<file path="config.mk">
export PLATFORM = ihp-sg13g2
export DESIGN_NAME = fmap_writer
export DESIGN_NICKNAME = d
export VERILOG_FILES = /design/src/rtl/fmap_writer.sv
export SDC_FILE = /design/constraint.sdc
export NUM_CORES = 1
export LEC_CHECK = 0
export ABC_AREA = 1
export BUFFER_PORTS_ARGS = -buffer_cell sg13g2_buf_1
export CELL_PAD_IN_SITES_DETAIL_PLACEMENT = 1
export CELL_PAD_IN_SITES_GLOBAL_PLACEMENT = 2
export CORE_ASPECT_RATIO = 0.9
export CORE_MARGIN = 20
export CORE_UTILIZATION = 34
export DETAILED_ROUTE_END_ITERATION = 16
export GPL_TIMING_DRIVEN = 0
export PLACE_DENSITY_LB_ADDON = 0.25
export SLEW_MARGIN = 5
export SYNTH_ARGS = -nofsm -noshare
export SYNTH_HDL_FRONTEND = slang
export SYNTH_SLANG_ARGS = --single-unit
</file>
<file path="constraint.sdc">
create_clock -name clk -period 2.3 [get_ports clk]
set_input_delay 0 -clock clk [delete_from_list [all_inputs] [get_ports clk]]
set_output_delay 0 -clock clk [all_outputs]
set_load 0.01 [all_outputs]
</file>
<file path="src/rtl/fmap_writer.sv">
// rtl/fmap_writer.sv - output feature-map write-back: scan-order addressing, one pending write register.
// Optional ReLU on stored data when FMAP_RELU_EN is defined.
module fmap_writer #(
  parameter int OUT_WIDTH  = 222,
  parameter int OUT_HEIGHT = 222,
  parameter int KERNEL_NUM = 64,
  parameter int DATA_WIDTH = 32,
  parameter int ADDR_WIDTH = 22
) (
  input  logic                  clk,
  input  logic                  reset,
  input  logic                  start,
  input  logic                  in_valid,
  input  logic [DATA_WIDTH-1:0] in_data,
  output logic                  in_ready,
  output logic                  mem_we,
  output logic [ADDR_WIDTH-1:0] mem_addr,
  output logic [DATA_WIDTH-1:0] mem_data,
  input  logic                  mem_ready,
  output logic                  busy,
  output logic                  frame_done
);

  localparam int KW = (KERNEL_NUM > 1) ? $clog2(KERNEL_NUM) : 1;
  localparam int CW = (OUT_WIDTH  > 1) ? $clog2(OUT_WIDTH)  : 1;
  localparam int RW = (OUT_HEIGHT > 1) ? $clog2(OUT_HEIGHT) : 1;
  localparam logic [ADDR_WIDTH-1:0] PLANE_SZ = ADDR_WIDTH'(OUT_WIDTH * OUT_HEIGHT);
  localparam logic [ADDR_WIDTH-1:0] ROW_SZ   = ADDR_WIDTH'(OUT_WIDTH);
  localparam logic [KW-1:0] K_MAX   = KW'(KERNEL_NUM - 1);
  localparam logic [CW-1:0] COL_MAX = CW'(OUT_WIDTH - 1);
  localparam logic [RW-1:0] ROW_MAX = RW'(OUT_HEIGHT - 1);

  typedef enum logic [1:0] {IDLE, RUN, DRAIN, DONE} state_t;

  state_t                state_q, state_d;
  logic [KW-1:0]         k_q, k_d;
  logic [CW-1:0]         col_q, col_d;
  logic [RW-1:0]         row_q, row_d;
  logic [ADDR_WIDTH-1:0] k_base_q, k_base_d;
  logic [ADDR_WIDTH-1:0] row_base_q, row_base_d;
  logic                  mem_we_q, mem_we_d;
  logic [ADDR_WIDTH-1:0] mem_addr_q, mem_addr_d;
  logic [DATA_WIDTH-1:0] mem_data_q, mem_data_d;

  logic                  accept;
  logic                  last_pos;
  logic [DATA_WIDTH-1:0] load_data;

  assign accept   = in_valid && in_ready;
  assign last_pos = (k_q == K_MAX) && (col_q == COL_MAX) && (row_q == ROW_MAX);

`ifdef FMAP_RELU_EN
  assign load_data = in_data[DATA_WIDTH-1] ? '0 : in_data;
`else
  assign load_data = in_data;
`endif

  always_ff @(posedge clk or posedge reset) begin
    if (reset) begin
      state_q    <= IDLE;
      k_q        <= '0;
      col_q      <= '0;
      row_q      <= '0;
      k_base_q   <= '0;
      row_base_q <= '0;
      mem_we_q   <= 1'b0;
      mem_addr_q <= '0;
      mem_data_q <= '0;
    end else begin
      state_q    <= state_d;
      k_q        <= k_d;
      col_q      <= col_d;
      row_q      <= row_d;
      k_base_q   <= k_base_d;
      row_base_q <= row_base_d;
      mem_we_q   <= mem_we_d;
      mem_addr_q <= mem_addr_d;
      mem_data_q <= mem_data_d;
    end
  end

  always_comb begin
    state_d = state_q;
    case (state_q)
      IDLE:    if (start) state_d = RUN;
      RUN:     if (accept && last_pos) state_d = DRAIN;
      DRAIN:   if (mem_we_q && mem_ready) state_d = DONE;
      DONE:    state_d = IDLE;
      default: state_d = IDLE;
    endcase
  end

  // Running bases k*W*H and row*W replace multipliers in the address path.
  always_comb begin
    k_d        = k_q;
    col_d      = col_q;
    row_d      = row_q;
    k_base_d   = k_base_q;
    row_base_d = row_base_q;
    mem_we_d   = mem_we_q;
    mem_addr_d = mem_addr_q;
    mem_data_d = mem_data_q;
    if (state_q == IDLE && start) begin
      k_d        = '0;
      col_d      = '0;
      row_d      = '0;
      k_base_d   = '0;
      row_base_d = '0;
    end
    if (accept) begin
      mem_we_d   = 1'b1;
      mem_addr_d = k_base_q + row_base_q + ADDR_WIDTH'(col_q);
      mem_data_d = load_data;
      if (k_q != K_MAX) begin
        k_d      = k_q + 1'b1;
        k_base_d = k_base_q + PLANE_SZ;
      end else begin
        k_d      = '0;
        k_base_d = '0;
        if (col_q != COL_MAX) begin
          col_d = col_q + 1'b1;
        end else begin
          col_d = '0;
          if (row_q != ROW_MAX) begin
            row_d      = row_q + 1'b1;
            row_base_d = row_base_q + ROW_SZ;
          end else begin
            row_d      = '0;
            row_base_d = '0;
          end
        end
      end
    end else if (mem_we_q && mem_ready) begin
      mem_we_d = 1'b0;
    end
  end

  always_comb begin
    in_ready   = (state_q == RUN) && (!mem_we_q || mem_ready);
    busy       = (state_q != IDLE);
    frame_done = (state_q == DONE);
    mem_we     = mem_we_q;
    mem_addr   = mem_addr_q;
    mem_data   = mem_data_q;
  end

endmodule

</file>
## Yosys cells after proc, flatten, opt, wreduce, memory -nomap -nowiden

Cells that the tools add are included.

- Word-level logic and storage cells: 68
- Bits in registers: 123
- Input bits: 37
- Output and inout bits: 58

- Reduce and logical (&&, ||, !) cells: 14
- Muxes and demuxes: 26
- Add/sub/neg operators: 7
- Eq/ne operators: 12

Operator list:

| cell | count |
|---|---|
| 2-to-1 mux 22 bit | 8 |
| 2-to-1 mux 8 bit | 9 |
| adder 22 x 16 -> 22 bit (second input constant) | 1 |
| adder 22 bit | 1 |
| adder 22 x 8 -> 22 bit | 1 |
| adder 22 x 8 -> 22 bit (second input constant) | 1 |
| 2-to-1 mux 6 bit | 3 |
| adder 8 x 1 -> 8 bit (second input constant) | 2 |
| == test 8 bit (second input constant) | 2 |
| != test 8 bit (second input constant) | 2 |
| one-hot mux 2 bit (4 select lines) | 1 |
| logical AND 1 bit | 7 |
| adder 6 x 1 -> 6 bit (second input constant) | 1 |
| == test 6 bit (second input constant) | 1 |
| 2-to-1 mux 2 bit | 3 |
| != test 2 bit (second input constant) | 3 |
| != test 6 bit (second input constant) | 1 |
| nonzero test 2 bit | 3 |
| == test 2 bit (second input constant) | 2 |
| AND reduction 3 bit | 1 |
| == test 2 x 1 -> 1 bit (second input constant) | 1 |
| logical NOT 2 bit | 1 |
| 2-to-1 mux 1 bit | 2 |
| logical NOT 1 bit | 1 |
| logical OR 1 bit | 1 |

## Depth between registers and ports, before layout

Gate-level depths: netlist of the first run.

- Word-level depth: 7
- Gate-level depth with buffers: 30
- Mapped depth without buffers: 30

## Worst setup path after synthesis of the first run

No wires, ideal clock.

- Kind: reg-to-reg
- Start point: reg row_base_q[1]
- End point: reg row_base_q[21]
- Clock period less this slack: 1.850 ns
- Arrival time: 1.731 ns
- Required time: 2.181 ns
- Cell stages (with the launch flop): 31
- Path buffers: 0
- Setup slack: 0.450 ns
- Library setup time: 0.119 ns
- Cell sequence: dfrbpq_1 > nor2_2 > nand2_2 > o21ai_1 > nand3_1 > nand2_2 > nor2_2 > inv_2 > nor2_2 > inv_2 > nor2_2 > inv_2 > nor2_2 > inv_2 > nor2_2 > inv_2 > nor2_2 > inv_2 > nor2_2 > inv_2 > nor2_2 > inv_2 > nor2_2 > inv_2 > nor2_2 > inv_2 > nor2_2 > nand2_2 > inv_2 > o21ai_1 > a21o_1

- Word-level cells in the longest chain between the ends: 5

RTL lines:

| item | line | RTL |
|---|---|---|
| start: declaration | 40 | `logic [ADDR_WIDTH-1:0] row_base_q, row_base_d;` |
| start signal: assignment | 75 | `row_base_q <= row_base_d;` |
| adder 22 x 8 -> 22 bit | 126 | `row_base_d = row_base_q + ROW_SZ;` |
| 2-to-1 mux 22 bit | 124 | `if (row_q != ROW_MAX) begin` |
| 2-to-1 mux 22 bit | 120 | `if (col_q != COL_MAX) begin` |
| 2-to-1 mux 22 bit | 114 | `if (k_q != K_MAX) begin` |
| 2-to-1 mux 22 bit | 110 | `if (accept) begin` |
| named net row_base_d[21] | 40 |  |

The timed path passes the listed nets, and every way through them passes these cells.
A chain may end at the register's enable or synchronous reset.

## Worst setup path after layout of the first run

- Start point: reg col_q[1]
- End point: reg mem_addr_q[4], in the netlist mem_addr[4]

- Word-level cells in the longest chain between the ends: 1

RTL lines:

| item | line | RTL |
|---|---|---|
| start: declaration | 37 | `logic [CW-1:0] col_q, col_d;` |
| start signal: assignment | 72 | `col_q <= col_d;` |
| adder 22 x 8 -> 22 bit | 112 | `mem_addr_d = k_base_q + row_base_q + ADDR_WIDTH'(col_q);` |
| end signal: assignment | 77 | `mem_addr_q <= mem_addr_d;` |
| end: declaration | 42 | `logic [ADDR_WIDTH-1:0] mem_addr_q, mem_addr_d;` |

No other way between the ends.

==> results of run 1 <==
[placed cells by master (no fill, tap or decap)]
master         count
and2_1            10
nand2_2           30
buf_1            198
nand2b_2           1
inv_4              1
or2_1              1
a21o_1             4
nand3_1           35
nand3b_1           7
nor3_1             8
buf_16            16
xor2_1            29
nand2_1          108
nand4_1            8
inv_1            107
nor2b_1            9
xnor2_1           30
a22oi_1            4
nor3_2             2
buf_2              5
nor4_1             4
nor2_2            23
inv_2             16
dlygate4sd3_1     34
a21oi_1           54
nand2b_1           5
mux2_1            32
nor2_1            71
o21ai_1           68
buf_8             34
dfrbpq_1         116
buf_4              2
dfrbpq_2           5
[cell type report]
type                            count  area [sq um]
Inverter                          117           671
Clock buffer                       49          1500
Sequential cell                   121          5940
Multi-Input combinational cell    543          5400
Buffer                             19           172
Fill cell                        2388         18800
Timing Repair Buffer              221          1920
Clock inverter                      7          38.1
[registers in the layout (all words and copies together), names as in the netlist]
name and cells:
k_base_q 20, mem_addr 22, row_base_q 22, k_q 6
state_q 2, mem_data 32, col_q 8, mem_we 1
row_q 8
[synth_stat cells (2+ instances only)]
cell type | instances | area share (%)
nand3_1 | 35 | 2.6
and2_1 | 10 | 0.75
a21oi_1 | 54 | 4.0
nand2_1 | 116 | 7.0
mux2_1 | 32 | 4.8
nor3_1 | 9 | 0.67
a21o_1 | 4 | 0.42
xor2_1 | 29 | 3.5
inv_2 | 15 | 0.90
nor4_1 | 4 | 0.36
dfrbpq_1 | 121 | 49
nor2_2 | 16 | 1.4
nand3b_1 | 7 | 0.73
buf_1 | 15 | 0.90
nand2_2 | 22 | 2.0
a22oi_1 | 4 | 0.36
buf_4 | 2 | 0.24
nor2_1 | 78 | 4.7
xnor2_1 | 30 | 3.6
nor2b_1 | 9 | 0.67
o21ai_1 | 68 | 5.1
inv_1 | 101 | 4.5
nand4_1 | 8 | 0.72
nand2b_1 | 6 | 0.45
[worst max path at each step]
stage / from / to / slack, ns / cells past startpoint
3_5_place_dp: state_q[0] / row_base_q[0] / -0.18 / 16
2_1_floorplan: reset / col_q[0] / 0.02 / 1
3_3_place_gp: reset / row_base_q[2] / -1.07 / 2
6_report: col_q[1] / mem_addr[4] / 0.06 / 27
5_1_grt: col_q[0] / mem_addr[4] / -0.14 / 27
4_1_cts: state_q[0] / row_base_q[0] / 0.01 / 16
[stage by stage]
step           util, %  power [W]  hold slack, ns  setup WS [ns]  TNS [ns]
2_1_floorplan        -    0.00503           0.110         0.0200         0
4_1_cts           44.0    0.00868          0.0793         0.0108         0
3_3_place_gp      37.1    0.00565           0.190          -1.07   -123.90
6_report          45.4    0.00865          0.0264         0.0638         0
5_1_grt           45.4    0.00908          0.0743         -0.140    -0.271
3_5_place_dp      37.9    0.00571           0.192         -0.180     -2.11
[cells by family after synthesis]
family | after synthesis | synth area share [%]
AOI/OAI and AO/OA | 130 | 9.93
muxes | 32 | 4.80
xor gates and xnor gates | 59 | 7.08
buffers and inverters | 136 | 6.94
DFF | 121 | 49.0
and+or+nand+nor | 322 | 22.3
[worst max-delay path, stage by stage, from the launching register on]
cell and delay (ns):
dfrbpq_1 0.17, buf_4 0.10, nor2_1 0.05, o21ai_1 0.15
inv_1 0.08, nor2_2 0.06, nand2_1 0.06, nand2_2 0.05
buf_1 0.07, buf_1 0.06, buf_1 0.06, buf_1 0.06
buf_1 0.06, buf_1 0.06, buf_1 0.06, buf_1 0.06
buf_1 0.06, buf_1 0.06, buf_1 0.06, buf_1 0.07
buf_1 0.08, buf_1 0.07, buf_1 0.08, buf_1 0.08
buf_1 0.07, buf_1 0.07, xnor2_1 0.11, a21oi_1 0.08
[per-layer routing]
| metal | routed length, um | vias up |
|---|---|---|
| Metal3 | 13200 | 24 |
| Metal2 | 15100 | 2709 |
| Metal4 | 77 | 0 |
| Metal5 | 0 | - |
| Metal1 | - | 3225 |
[timing repair]
action	4_1_cts	5_1_grt
gates resized for setup	2	25
setup buffers	0	56
hold buffers	34	0
hold endpoints to repair	34	0
setup endpoints to repair	18	35
pin swaps	0	7
[power breakdown]
group          internal, W  switching [W]
Combinational     0.000747        0.00108
Clock              0.00207       0.000835
Sequential         0.00368       0.000242
==> qor.yml, run 1 <==
final_layout:
  diodes: 0
  finalNonFillerCells: 1077
  fin_nets: 1109
  area_growth_pct: 29.3
  drive_above_1_share_pct: 12.5
  final_cell_area_sq_um: 15600
floorplan:
  num_io_pins: 95
  tap-cell-count: 0
  start_util_pct: 35.1
  fp.dieH_um: 219
  core_sq_um: 34500
  die_area_sq_um: 52300
  fp-row-count: 46
  dieWidth_um: 239
logic_synthesis:
  synth_seq_cells: 121
  ys_seq_area_share_pct: 49.0
  ys_warn_count: 1
  postSynthAreaPerCell_sq_um: 15.1
  synth.distinct_cells: 29
  synth_area_sq_um: 12100
  synth_flop_cell: "dfrbpq_1"
  syn_inst: 800
  synth_nets: 837
setup_path:
  worst_setup_path_end_kind: "flop"
  cp-start-kind: "flop"
  critPathRequiredTime_ns: 2.54
  reg2reg_slack_ns: 0.06
  worstReg2RegStart: "col_q[1]"
  cp.arrival_ns: 2.48
  critPathKind: "flop to flop"
  r2r_cells: 27
  cp_max_fo: 7
  worstReg2RegEnd: "mem_addr[4]"
sta:
  worst_pin_slew_ns: 0.367
  setup_viol: 0
  slew_violations: 0
  maxSlewHeadroom_pct: 85.4
  skew_ns: 0.00678
  clock.fmax_mhz: 447
  fin_crit_ns: 2.24
  hold_viol: 0
  drv_fanout: 1
  period_share_pct: 97.2
pwr:
  peakVddDrop_uv: 14500
  pwr_density_cell_nw_per_um2: 553
  cellLeakagePower_nw: 1180
drt:
  wl_um: 28300
  drc: 0
  ant_nets: 0
  wire_per_inst_um: 26.3
  viasPerCell: 5.53
  num_vias: 5958
  drt_pass1_iterations: 4
  drt-initial-drc-count: 184
grt:
  track_usage_pct: 7.09
  overflow: 0
  grt_max_degree: 17
  grt_pass1_vias: 6229
  busiest_layer: "Metal2"
  metal2_usage_pct: 16.5
  use_metal3_pct: 12.2
  grt_first_pass_wirelength_um: 42800
  antenna_found_initial: 0
  metal4_usage_pct: 0
outcome:
  status: "finished, violations left"
  violations: "max-fanout violations"
cts:
  worstSkewPairLatency_ns: 0.37
  cts_buffers: 49
  clkSinkCount: 121
  h-tree-depth: 5
  cts-root-buf: "buf_8"
  clkTransAtPathRegs_ns: 0.02
  cts_tree: "done"
  clk_path_buf_depth: 3
place:
  dp.cells: 931
  dp_hpwl_um: 21000
  portBuffers: 94
  postPlaceCellArea_sq_um: 13000
  place.gp.congestion: 0.587
worst_hold_path:
  hold_path_end: "k_q[4]"
  holdPathStages: 6
  holdCritPathClass: "input pin to flop"
  hp-start: "in_valid"
flow_run:
  max_cap_viol_count: 0
No activity file was read; power rests on OpenSTA's default activity.
==> run 2: changes to the inputs <==
Settings changed: SETUP_SLACK_MARGIN set to 0.1.
==> run 2 against run 1 <==
  * The run ends with max-fanout violations, negative setup slack unresolved
  * Die area unchanged
  * Global-route usage up 0.077 points
  * Core utilization up 1.2 points
  * Worst setup slack worse by 0.13 ns
  * Register-to-register slack worse by 0.13 ns
  * Worst hold slack worse by 0.024 ns
  * Non-clock buffer count up 50
==> qor.yml, run 2 (synthesis results as in run 1) <==
final_layout:
  area_growth_pct: 32.8
  mostFrequentLayoutCell: "buf_1"
  diodes: 0
  layout.area.seq_sq_um: 5930
  nFillCells: 2433
  final_cell_mix: "buf_1, dfrbpq_1, inv_1"
  fin_nets: 1159
  final_util_pct: 46.6
  multi_input_area_sq_um: 5440
  largest_register_ffs: 32
  drive_above_1_share_pct: 13.0
setup_path:
  max_stage_delay_ns: 0.18
  worstReg2RegStart: "col_q[0]"
  cp-start-kind: "flop"
  reg2reg_slack_ns: -0.06
  worstReg2RegEnd: "mem_addr[2]"
  cp_max_fo: 5
  crit_slowest_cell: "dfrbpq_1"
  critPathKind: "flop to flop"
  r2r_cells: 29
  cp.arrival_ns: 2.59
  crit_start: "col_q[0]"
  critPathMostFrequentCell: "buf_1"
  worst_setup_path_end_kind: "flop"
  critPathRequiredTime_ns: 2.53
cts:
  cts_tree: "done"
  clk_path_buf_depth: 3
  cts-root-buf: "buf_8"
  cts_buffers: 49
  clkTransAtPathRegs_ns: 0.03
  clkSinkCount: 121
  worstSkewPairLatency_ns: 0.38
  h-tree-depth: 5
floorplan:
  start_util_pct: 35.1
  fp-row-count: 46
  core_sq_um: 34500
  fp.dieH_um: 219
  num_io_pins: 95
  die_area_sq_um: 52300
  tap-cell-count: 0
  dieWidth_um: 239
worst_hold_path:
  hold_path_end: "k_q[4]"
  hp-start: "in_valid"
  holdPathStages: 5
  holdCritPathClass: "input pin to flop"
sta:
  hold-worst-slack_ns: 0.00244
  worst_pin_slew_ns: 0.363
  rsz0062_at_grt: "yes"
  period_share_pct: 103
  slew_violations: 0
  setup_viol: 1
  setup_ws_ns: -0.0633
  clock.fmax_mhz: 423
  hold_viol: 0
  skew_ns: 0.0174
  maxSlewHeadroom_pct: 85.5
  drv_fanout: 1
  fin_crit_ns: 2.36
grt:
  track_usage_pct: 7.17
  grt_first_pass_wirelength_um: 43400
  overflow: 0
  antenna_found_initial: 0
  grt_pass1_vias: 6425
  grt_max_degree: 17
drt:
  num_vias: 6252
  wl_um: 29500
  dr_wl_metal4_um: 329
  viasPerCell: 5.55
  wire_per_inst_um: 26.2
  wl_metal2_um: 15800
  ant_nets: 0
  drt_pass1_iterations: 4
  route.metal3.wl_um: 13400
  drc: 0
  drt-initial-drc-count: 160
pwr:
  peakVddDrop_uv: 8400
  cellLeakagePower_nw: 1140
  p_total_w: 0.00871
  pwr_density_cell_nw_per_um2: 542
place:
  dp_hpwl_um: 20900
  portBuffers: 94
  place.gp.congestion: 0.588
outcome:
  violations: "max-fanout violations, negative setup slack"
  status: "finished, violations left"
flow_run:
  max_cap_viol_count: 0
## run 2: changes by cell type in the layout (fill, tap and decap cells not counted), sizes merged
cell / previous run / this run
buf: 255 / 305
## run 2: area by class of cell
| cell class | instances | share of cell area [%] |
|---|---|---|
| Buffer | 19 | 1.13 |
| Clock buffer | 49 | 9.36 |
| Clock inverter | 7 | 0.237 |
| Inverter | 117 | 4.22 |
| Multi-Input combinational cell | 543 | 33.9 |
| Sequential cell | 121 | 36.9 |
| Timing Repair Buffer | 271 | 14.2 |
## run 2: critical path: cells and delay by family, from the launching register on
kind / cells / cell delay [ns]
buf+inv: 25 / 1.74
simple gates: 1 / 0.06
flops: 1 / 0.18
compound gates: 3 / 0.24
## run 2: worst max path at each step
stage                                 to  slack [ns]  cells after the start
after global placement     row_base_q[0]        0.08                     15
after detailed placement   row_base_q[0]       -0.07                     16
after floorplan           row_base_q[21]        0.45                     30
after CTS                  row_base_q[0]        0.10                     16
final                        mem_addr[2]       -0.06                     29
after global routing         mem_addr[2]       -0.26                     29
## run 2: metal layers
layer | track usage [%] | part of all wire [%]
Metal5 | 0 | 0.030
Metal2 | 16.9 | 53
Metal4 | 0.0837 | 1.1
Metal3 | 12.2 | 45
## run 2: stage by stage
stage / std cells / setup WS [ns] / instance area (sq um) / setup TNS [ns]
CTS: 1020 / 0.100 / 15200 / 0
floorplan: 800 / 0.450 / 12100 / 0
detailed placement: 928 / -0.0728 / 13000 / -0.374
finish: 1127 / -0.0633 / 16100 / -0.0633
global route: 1127 / -0.263 / 16100 / -0.524
global placement: 894 / 0.0807 / 12800 / 0
## run 2: power breakdown
group	switching (W)	internal [W]
combinational	0.00110	0.000774
clock	0.000853	0.00207
sequential	0.000236	0.00368
## run 2: what timing repair did
item / 4_1_cts / 5_1_grt
pin swaps: 2 / 18
hold buffers: 34 / 0
setup buffers: 2 / 107
endpoints found under the hold margin: 34 / 0
resized for setup: 5 / 35
endpoints found under the setup margin: 28 / 29
==> run 3: changes to the inputs <==
Settings changed: CAP_MARGIN set to 10, CORE_UTILIZATION 34 to 38.
Clock period 2.3 ns to 2.33 ns, I/O delays scaled along.
==> run 3 against run 2 <==
  * Die area decreased by 8.7%
  * Via count down 2.3%
  * Register-to-register slack better by 0.28 ns
  * Sequential cell count unchanged
  * The run ends with max-fanout violations unresolved
  * Worst setup slack improved by 0.28 ns
  * Highest routed layer is now Metal4
==> qor.yml, run 3 (synthesis results as in run 1) <==
sta:
  slew_violations: 0
  setup_ws_ns: 0.214
  setup_viol: 0
  hold-worst-slack_ns: 0.0390
  clock.fmax_mhz: 473
  fin_crit_ns: 2.12
  worst_pin_slew_ns: 0.390
  maxSlewHeadroom_pct: 84.5
  skew_ns: 0.0219
  period_share_pct: 90.8
  hold_viol: 0
  rsz0062_at_grt: "yes"
  drv_fanout: 1
cts:
  clk_path_buf_depth: 3
  cts_buffers: 49
  cts_tree: "done"
  h-tree-depth: 5
  worstSkewPairLatency_ns: 0.38
  clkTransAtPathRegs_ns: 0.02
  clkSinkCount: 121
  cts-root-buf: "buf_8"
final_layout:
  nFillCells: 2139
  final_cell_mix: "buf_1, dfrbpq_1, inv_1"
  drive_above_1_share_pct: 13.4
  fin_nets: 1076
  mostFrequentLayoutCell: "buf_1"
  area_growth_pct: 27.6
  largest_register_ffs: 32
  diodes: 0
  final_util_pct: 49.5
pwr:
  sequentialPowerShare_pct: 45.2
  cellLeakagePower_nw: 985
  peakVddDrop_uv: 17500
  combPwrFrac_pct: 21.4
  clkPwrFrac_pct: 33.4
  power.switching_w: 0.00221
  sw_frac_of_total_pct: 25.6
  pwr_density_cell_nw_per_um2: 558
  p_int_w: 0.00641
place:
  dp_hpwl_um: 22000
  dp_slack_ns: -0.296
  portBuffers: 94
  place.gp.congestion: 0.531
setup_path:
  crit_slowest_cell: "dfrbpq_2"
  cp-start-kind: "flop"
  cp.arrival_ns: 2.37
  r2r_cells: 30
  worstReg2RegEnd: "row_base_q[21]"
  path_buf_inv: 12
  worstReg2RegStart: "row_base_q[3]"
  critPathKind: "flop to flop"
  reg2reg_slack_ns: 0.21
  critPathRequiredTime_ns: 2.59
  path_delay_family: "simple AND/OR/NAND/NOR gates"
  max_stage_delay_ns: 0.22
  cp_max_fo: 4
  worst_setup_path_end_kind: "flop"
outcome:
  violations: "max-fanout violations"
  status: "finished, violations left"
floorplan:
  tap-cell-count: 0
  dieWidth_um: 228
  core_sq_um: 31200
  die_area_sq_um: 47700
  start_util_pct: 38.8
  num_io_pins: 95
  fp.dieH_um: 209
  fp-row-count: 44
drt:
  drt-initial-drc-count: 216
  num_vias: 6111
  drc: 0
  wl_um: 30400
  wire_per_inst_um: 29.1
  ant_nets: 0
  drt_pass1_iterations: 4
  viasPerCell: 5.85
grt:
  antenna_found_initial: 0
  grt_first_pass_wirelength_um: 45500
  grt_max_degree: 17
  overflow: 0
  grt_pass1_vias: 6349
  track_usage_pct: 8.36
flow_run:
  max_cap_viol_count: 0
worst_hold_path:
  holdCritPathClass: "input pin to asynchronous set/reset pin"
==> run 3: through the flow <==
| stage | setup TNS [ns] | total power [W] | area [sq um] | instances |
|---|---|---|---|---|
| finish | 0 | 0.00862 | 15400 | 1044 |
| global route | 0 | 0.00901 | 15400 | 1044 |
| CTS | 0 | 0.00857 | 15200 | 1022 |
| detailed placement | -3.15 | 0.00564 | 13000 | 929 |
| global placement | -0.208 | 0.00552 | 12800 | 894 |
| floorplan | 0 | 0.00495 | 12100 | 800 |
==> run 3: worst max path at each step <==
stage / from / endpoint / slack, ns / depth (start not counted)
global route: col_q[1] / mem_addr[21] / 0.08 / 29
global placement: state_q[0] / row_base_q[0] / -0.04 / 15
finish: row_base_q[3] / row_base_q[21] / 0.21 / 30
detailed placement: state_q[0] / row_base_q[0] / -0.30 / 16
floorplan: row_base_q[1] / row_base_q[21] / 0.48 / 30
CTS: row_base_q[1] / row_base_q[21] / 0.10 / 29
==> run 3: final cells by class <==
type,instances,area (sq um),share of cell area [%]
Multi-Input combinational cell,543,5400,35.0
Sequential cell,121,5940,38.5
Timing Repair Buffer,188,1700,11.0
Clock inverter,7,38.1,0.247
Clock buffer,49,1500,9.74
Buffer,19,183,1.19
Inverter,117,671,4.35
==> run 3: routing by layer <==
| layer | vias up | routed length (um) | global-route usage (%) |
|---|---|---|---|
| Metal1 | 3154 | - | - |
| Metal2 | 2894 | 16100 | 20.7 |
| Metal3 | 63 | 13900 | 13.5 |
| Metal4 | 0 | 375 | 0 |
| Metal5 | - | 0 | 0 |
==> run 3: timing repair <==
action | CTS | global route
hold buffers | 34 | 0
endpoints found under the setup margin | 28 | 41
endpoints found under the hold margin | 34 | 0
setup buffers | 3 | 22
pin swaps | 2 | 14
cloned | 0 | 0
gates resized for setup | 4 | 26
==> run 3: worst register-to-register path: cells and delay by family (launching register included) <==
family | cells | stage delay [ns]
AO/OA/AOI/OAI | 3 | 0.28
buffers and inverters | 12 | 0.53
flip-flops | 1 | 0.22
AND/OR/NAND/NOR | 15 | 0.97
==> run 3: power groups by stage <==
stage	registers [W]	clock network, W	logic, W
finish	0.00389	0.00288	0.00185
CTS	0.00387	0.00288	0.00181
global route	0.00394	0.00302	0.00206
global placement	0.00387	0	0.00165
floorplan	0.00393	0	0.00102
detailed placement	0.00389	0	0.00175
